[src/rtl/quadrature_decoder.sv]
`default_nettype none
// ============================================================================
//  Module      : quadrature_decoder
//  Description : Two-phase (A/B) incremental-encoder front end. Synchronises
//                and debounces both channels, decodes x4 Gray transitions into
//                one-cycle step pulses with a direction flag, and flags and
//                counts illegal (double-bit) transitions.
//  Ports       :
//    clk        in   1          single clock, all logic on posedge
//    rst        in   1          synchronous reset, active-high
//    en         in   1          1 = emit step/err, 0 = track inputs silently
//    enc_a      in   1          raw encoder channel A (asynchronous)
//    enc_b      in   1          raw encoder channel B (asynchronous)
//    step       out  1          one-cycle pulse per valid quadrature transition
//    up_down    out  1          direction of most recent valid step (1 = up)
//    err        out  1          one-cycle pulse on illegal transition
//    err_count  out  ERR_CNT_W  saturating count of illegal transitions
//    ready      out  1          high once the decoder has left INIT
//  Revision    : 1.0  initial release
// ============================================================================
module quadrature_decoder #(
    parameter int SYNC_STAGES     = 2,
    parameter int DEBOUNCE_CYCLES = 4,
    parameter int ERR_CNT_W       = 8
) (
    input  logic                 clk,
    input  logic                 rst,
    input  logic                 en,
    input  logic                 enc_a,
    input  logic                 enc_b,
    output logic                 step,
    output logic                 up_down,
    output logic                 err,
    output logic [ERR_CNT_W-1:0] err_count,
    output logic                 ready
);

    localparam int                  C_CNT_W      = (DEBOUNCE_CYCLES > 1) ? $clog2(DEBOUNCE_CYCLES) : 1;
    localparam logic [C_CNT_W-1:0]  C_CNT_MAX    = C_CNT_W'(DEBOUNCE_CYCLES - 1);
    localparam int                  C_SETTLE_W   = $clog2(SYNC_STAGES + 1);
    localparam logic [C_SETTLE_W-1:0] C_SETTLE_MAX = C_SETTLE_W'(SYNC_STAGES);

    typedef enum logic [0:0] {
        ST_INIT = 1'b0,
        ST_RUN  = 1'b1
    } state_t;

    // Channel index 1 = A, 0 = B throughout.
    logic [SYNC_STAGES-1:0]        r_sync_a;
    logic [SYNC_STAGES-1:0]        r_sync_b;
    logic [1:0]                    w_sync;
    logic [1:0]                    r_filt;
    logic [1:0][C_CNT_W-1:0]       r_cnt;
    logic [1:0]                    r_prev;
    logic [C_SETTLE_W-1:0]         r_settle;
    state_t                        r_state;
    logic                          w_quiet;
    logic [1:0]                    w_delta;

    // Position along the up sequence 00->01->11->10 as a binary index, so a
    // modulo-4 difference directly gives +1 (up), -1 (down) or 2 (illegal).
    function automatic logic [1:0] gray_pos(input logic [1:0] ab);
        return {ab[1], ab[1] ^ ab[0]};
    endfunction

    assign w_sync  = {r_sync_a[SYNC_STAGES-1], r_sync_b[SYNC_STAGES-1]};
    assign w_quiet = (w_sync == r_filt) && (r_cnt[1] == '0) && (r_cnt[0] == '0);
    assign w_delta = gray_pos(r_filt) - gray_pos(r_prev);

    // ------------------------------------------------------------------
    // Synchronisers and per-channel debounce filters
    // ------------------------------------------------------------------
    always_ff @(posedge clk) begin
        if (rst) begin
            r_sync_a <= '0;
            r_sync_b <= '0;
            r_filt   <= '0;
            r_cnt    <= '0;
        end else begin
            r_sync_a <= {r_sync_a[SYNC_STAGES-2:0], enc_a};
            r_sync_b <= {r_sync_b[SYNC_STAGES-2:0], enc_b};
            for (int i = 0; i < 2; i++) begin
                if (w_sync[i] == r_filt[i]) begin
                    r_cnt[i] <= '0;
                end else if (r_cnt[i] == C_CNT_MAX) begin
                    r_filt[i] <= w_sync[i];
                    r_cnt[i]  <= '0;
                end else begin
                    r_cnt[i] <= r_cnt[i] + C_CNT_W'(1);
                end
            end
        end
    end

    // ------------------------------------------------------------------
    // Decode FSM. INIT waits until the channels have been quiet for
    // SYNC_STAGES+1 consecutive cycles: the synchroniser chains come out of
    // reset at 0, so only after they have flushed does "s == f" mean the
    // filtered level really matches the encoder's rest position.
    // ------------------------------------------------------------------
    always_ff @(posedge clk) begin
        if (rst) begin
            r_state   <= ST_INIT;
            r_prev    <= '0;
            r_settle  <= '0;
            step      <= 1'b0;
            err       <= 1'b0;
            up_down   <= 1'b1;
            err_count <= '0;
            ready     <= 1'b0;
        end else begin
            step <= 1'b0;
            err  <= 1'b0;
            case (r_state)
                ST_INIT: begin
                    r_prev <= r_filt;
                    if (!w_quiet) begin
                        r_settle <= '0;
                    end else if (r_settle == C_SETTLE_MAX) begin
                        r_state <= ST_RUN;
                        ready   <= 1'b1;
                    end else begin
                        r_settle <= r_settle + C_SETTLE_W'(1);
                    end
                end
                ST_RUN: begin
                    // prev tracks even when disabled so re-enable never
                    // replays accumulated motion.
                    r_prev <= r_filt;
                    if (en) begin
                        case (w_delta)
                            2'd1: begin
                                step    <= 1'b1;
                                up_down <= 1'b1;
                            end
                            2'd3: begin
                                step    <= 1'b1;
                                up_down <= 1'b0;
                            end
                            2'd2: begin
                                err <= 1'b1;
                                if (err_count != '1) begin
                                    err_count <= err_count + ERR_CNT_W'(1);
                                end
                            end
                            default: ;
                        endcase
                    end
                end
                default: r_state <= ST_INIT;
            endcase
        end
    end

endmodule
`default_nettype wire

[config.mk]
export PLATFORM = ihp-sg13g2
export DESIGN_NAME = quadrature_decoder
export DESIGN_NICKNAME = d
export VERILOG_FILES = /design/src/rtl/quadrature_decoder.sv
export SDC_FILE = /design/constraint.sdc
export NUM_CORES = 1
export LEC_CHECK = 0
export BUFFER_PORTS_ARGS = -buffer_cell sg13g2_buf_1
export CELL_PAD_IN_SITES_DETAIL_PLACEMENT = 1
export CELL_PAD_IN_SITES_GLOBAL_PLACEMENT = 2
export CORE_ASPECT_RATIO = 1.4
export CORE_MARGIN = 18
export CORE_UTILIZATION = 35
export DETAILED_ROUTE_END_ITERATION = 10
export PLACE_DENSITY_LB_ADDON = 0.1
export SKIP_LAST_GASP = 1
export SYNTH_ARGS = -nofsm -noshare
export SYNTH_HDL_FRONTEND = slang
export SYNTH_SLANG_ARGS = --single-unit
[constraint.sdc]
create_clock -name clk -period 1 [get_ports clk]
set_clock_uncertainty 0.1 [all_clocks]
set_input_delay 0.1 -clock clk [delete_from_list [all_inputs] [get_ports clk]]
set_output_delay 0.1 -clock clk [all_outputs]
set_load 0.01 [all_outputs]
==> results of run 1 <==
==> sequential cells by signal, summed over array words and instances (netlist names) <==
signal / flops
r_state: 1
r_sync_b: 2
err_count: 8
step: 1
r_sync_a: 2
r_settle: 2
ready: 1
r_filt: 2
r_prev: 2
r_cnt: 4
err: 1
up_down: 1
==> worst paths after layout <==
kind         depth (start not counted)  slack (ps)                   endpoint                    from
max                                  5         -70  err_count[5]$_SDFFE_PP0P_  r_filt[0]$_SDFFE_PP0P_
min                                  2          60     r_sync_a[1]$_SDFF_PP0_                     rst
max reg2reg                          5         -70  err_count[5]$_SDFFE_PP0P_  r_filt[0]$_SDFFE_PP0P_
min reg2reg                          1         160     r_sync_a[1]$_SDFF_PP0_  r_sync_a[0]$_SDFF_PP0_
==> layer usage <==
metal	GRT usage (%)	wire length [µm]	up-vias
Metal5	0	0	-
Metal2	13.9	2890	423
Metal4	0	0	0
Metal3	5.48	1340	0
Metal1	-	-	567
==> Yosys cell counts (3+ instances only) <==
master,count
xnor2_1,7
nor2b_1,8
nand2_1,7
buf_1,3
nand3_1,6
nor3_1,12
and2_1,3
and4_1,3
inv_1,3
o21ai_1,3
dfrbpq_1,27
a21oi_1,11
xor2_1,4
nor2_1,6
==> where the power goes <==
group / internal (W) / switching, W / total (W)
Combinational: 0.0000368 / 0.0000519 / 0.0000887
Clock: 0.000211 / 0.000248 / 0.000459
Sequential: 0.00148 / 0.0000104 / 0.00149
Total: 0.00173 / 0.000310 / 0.00204
==> per-stage QoR <==
| step | cells | TNS (ps) |
|---|---|---|
| 2_1_floorplan | 146 | -51.2 |
| 3_3_place_gp | 186 | -90.8 |
| 3_5_place_dp | 186 | -342 |
| 4_1_cts | 199 | -393 |
| 5_1_grt | 200 | -1410 |
| 6_report | 200 | -574 |
==> worst reg2reg max path, stage delays in order, from the launching register on <==
cell and delay (ps):
dfrbpq_2 200, xnor2_1 160, nor4_2 200, buf_2 130, and3_1 130, nor3_2 30
==> cell families after synthesis <==
| logic type | Yosys count | synth area share (%) |
|---|---|---|
| flip-flops | 27 | 57.9 |
| XOR/XNOR | 11 | 6.98 |
| other | 1 | 0.317 |
| AND/OR/NAND/NOR | 57 | 24.6 |
| AO/OA/AOI/OAI | 16 | 6.50 |
| buffers and inverters | 8 | 3.73 |
==> cell type report <==
| cell class | instances | area share, % |
|---|---|---|
| clock inverters | 1 | 0.182 |
| clock buffers | 7 | 2.91 |
| inverters | 3 | 0.545 |
| multi-input cells | 84 | 30.4 |
| tie cells | 27 | 6.55 |
| repair buffers | 51 | 15.0 |
| flip-flops and latches | 27 | 44.4 |
==> what timing repair did <==
item                                   CTS  global route
gates resized for setup                  4             9
hold buffers                             2             0
setup buffers                            3             1
endpoints found under the hold margin    2             0
setup endpoints to repair               12            15
pin swaps                                6             7
==> results.toml, run 1 <==
[final_layout]
final_util_pct = 46.8
drive_above_1_share_pct = 15.0
nFillCells = 457
fin_nets = 204
seqCellArea_mm2 = 0.00133
multi_input_area_um2 = 911
final_common_cell = "buf_1"
final_cell_mix = "40 x buf_1, 27 x tiehi, 23 x dfrbpq_1"
final_cell_area_mm2 = 0.00299
area_growth_pct = 31.0
diodes = 0

[sta]
setup_slack_ps = -67.2
worstMarginPinSlew_ps = 216
hold_violations = 0
setup-violations-final = 12
post-route-period-util_pct = 107
holdWs_ps = 58.5
maxSlewViolCount = 0
timing.fmax_mhz = 937
relSlewSlack_pct = 91.4
finalCriticalPeriod_ps = 1070
rsz0062_at_grt = "true"
drv_fanout = 0

[floorplanning]
std_cell_rows = 25
start_util_pct = 35.7
io_pins = 17
die_h_um = 132
dieArea_mm2 = 0.0137
tapCellCount = 0
core-area_mm2 = 0.00640
die_w_um = 104

[cts]
clk_pin_slew_ps = 50
cts_sinks = 27
h-tree-depth = 2
cts_buffers = 5
clock_path_buffers = 2
clk_latency_ps = 200
cts_tree = "done"
clockRootBuffer = "buf_4"

[route]
drt-initial-drc-count = 54
routedWlPerCell_um = 21.1
vias = 990
wirelength_um = 4230
drt-vias-per-instance = 4.95
drtPass1Iterations = 4
ant_nets = 0
drc_errors = 0

[synthesis]
synth_area_leaders = "dfrbpq_1 58%, nor3_1 4.8%, xnor2_1 4.4%, a21oi_1 4.4%, nor2b_1 3.2%"
synthCells = 120
syn_area_per_cell_um2 = 19.1
synth_top_area_share_pct = 57.9
synth.cell_area_mm2 = 0.00229
synth_top_cell_by_area = "dfrbpq_1"
ys.flop_type = "dfrbpq_1"
ys_seq_area_share_pct = 57.9
yosysWarnings = 1
ys_types = 25
ys_ff_latch = 27

[setup_path]
crit_path_max_incr_delay_ps = 200
crit_slowest_cell = "dfrbpq_2"
crit_type = "flop to flop"
crit_required_ps = 990
critPathMaxFanout = 3
crit_buf_inv = 1
critPathCaptureType = "flop"
worst_ep_arrival_time_ps = 1060
cp-start-kind = "flop"
path_cells = "xnor2_1 -> nor4_2 -> buf_2 -> and3_1 -> nor3_2"
path_delay_family = "simple AND/OR/NAND/NOR gates"

[place]
placed_cell_area_mm2 = 0.00275
port_buffers = 16
dp_hpwl_um = 3140
post-place-ws_ps = -62.4
gp_congestion = 0.451

[pwr]
p_total_w = 0.00204
power_leakage_nw = 205
ir_drop_mv = 4.27
powerDensity_mw_per_mm2 = 680

[grt]
grt_first_pass_wirelength_um = 6760
gr-usage-all-layers_pct = 4.59
antenna_found_initial = 0
grt_pass1_vias = 1058
grt-ovfl-total = 0
grt_max_degree = 9

[run_status]
status = "finished, violations left"
violations = "negative setup slack"

[hold_path]
hold_class = "input pin to flop"

[job]
max-cap-violations = 0
Power figures use the tool's default switching activity.
==> inputs of run 2 (changes only) <==
--- a/config.mk
+++ b/config.mk
@@ -10,7 +10,8 @@
 export CELL_PAD_IN_SITES_GLOBAL_PLACEMENT = 2
 export CORE_ASPECT_RATIO = 1.4
 export CORE_MARGIN = 18
-export CORE_UTILIZATION = 35
+export CORE_UTILIZATION = 36
+export CTS_BUF_LIST = sg13g2_buf_8
 export DETAILED_ROUTE_END_ITERATION = 10
 export PLACE_DENSITY_LB_ADDON = 0.1
 export SKIP_LAST_GASP = 1
==> results.toml, run 2 (synthesis results as in run 1) <==
[setup_path]
critPathCaptureType = "flop"
crit_required_ps = 920
worst_ep_arrival_time_ps = 1010
critPathMaxFanout = 5
cp-start-kind = "flop"
crit_type = "flop to flop"

[final_layout]
drive_above_1_share_pct = 12.9
area_growth_pct = 32.2
diodes = 0
final_cell_area_mm2 = 0.00302
final_common_cell = "buf_1"
final_cell_mix = "45 x buf_1, 27 x tiehi, 25 x dfrbpq_1"
largest_reg_flops = 8
final_util_pct = 49.9
regMostFlops = "err_count"
largest_registers = "err_count x8, r_cnt x4"
fin_nets = 208

[floorplanning]
core-area_mm2 = 0.00605
dieArea_mm2 = 0.0135
tapCellCount = 0
die_w_um = 103
start_util_pct = 37.8
std_cell_rows = 24
io_pins = 17
die_h_um = 130

[route]
drc_errors = 0
wirelength_um = 3780
vias = 977
ant_nets = 0
drt-vias-per-instance = 4.84
drtPass1Iterations = 3
routedWlPerCell_um = 18.7
drt-initial-drc-count = 22

[run_status]
status = "finished, violations left"
violations = "negative setup slack"

[cts]
clk_latency_ps = 140
cts_tree = "done"
cts_sinks = 27
h-tree-depth = 2
clk_pin_slew_ps = 30
cts_buffers = 5
clockRootBuffer = "buf_8"
clock_path_buffers = 2

[grt]
grt-ovfl-total = 0
grt_max_degree = 9
grt_pass1_vias = 1020
antenna_found_initial = 0
grt_first_pass_wirelength_um = 6080
gr-usage-all-layers_pct = 4.15

[job]
max-cap-violations = 0

[place]
dp_hpwl_um = 2930
port_buffers = 16
post-place-ws_ps = -51.0
gp_congestion = 0.448
placed_cell_area_mm2 = 0.00275

[pwr]
ir_drop_mv = 6.13
power_leakage_nw = 182
powerDensity_mw_per_mm2 = 734

[hold_path]
hold_class = "input pin to flop"

[sta]
timing.fmax_mhz = 924
setup_slack_ps = -82.5
maxSlewViolCount = 0
drv_fanout = 0
setup-violations-final = 10
rsz0062_at_grt = "true"
finalCriticalPeriod_ps = 1080
worstMarginPinSlew_ps = 220
hold_violations = 0
post-route-period-util_pct = 108
relSlewSlack_pct = 91.2
==> run 2: what timing repair did <==
| action | in CTS | in global routing |
|---|---|---|
| setup buffers | 4 | 3 |
| setup endpoints to repair | 11 | 13 |
| hold endpoints to repair | 2 | 0 |
| hold buffers | 2 | 0 |
| pin swaps | 7 | 8 |
| gates resized for setup | 1 | 8 |
==> run 2: routing by layer <==
layer   GRT usage [%]  vias to the layer above  routed length (µm)
Metal1              -                      576                   -
Metal2           12.4                      401                2470
Metal3           5.08                        0                1300
Metal4              0                        0                   0
Metal5              0                        -                   0
==> run 2: critical path: stages, from the launching register on <==
cell      delay, ps
dfrbpq_2        190
xnor2_1         170
nor4_2          180
buf_2           130
and4_1          150
nor3_2           30
==> run 2: power by group <==
group          internal [W]  switching (W)
sequential          0.00149      0.0000109
clock              0.000372       0.000253
combinational     0.0000424      0.0000538
total               0.00190       0.000318
==> run 2: layout make-up <==
class	instances	area, µm²
Inverter	3	16.3
Fill cell	430	3030
Multi-Input combinational cell	84	914
Tie cell	27	196
Sequential cell	27	1330
Timing Repair Buffer	55	446
Clock buffer	5	118
Clock inverter	1	5.44
==> run 2: path summary, 6_finish.rpt <==
path,start,end,slack [ps],depth (start not counted)
worst max register to register,r_filt[1]$_SDFFE_PP0P_,err_count[6]$_SDFFE_PP0P_,-80,5
worst max-delay path,r_filt[1]$_SDFFE_PP0P_,err_count[6]$_SDFFE_PP0P_,-80,5
worst min register to register,r_sync_a[0]$_SDFF_PP0_,r_sync_a[1]$_SDFF_PP0_,160,1
worst min-delay path,rst,err_count[7]$_SDFFE_PP0P_,110,3
==> run 2: per-stage QoR <==
step	cells	hold slack, ps	total power, W	TNS, ps
after global placement	187	148	0.00159	-90.7
after detailed placement	187	150	0.00159	-271
final	202	107	0.00222	-447
after global routing	202	128	0.00230	-1200
after CTS	199	111	0.00224	-354
after floorplan	146	90.1	0.00156	-51.2
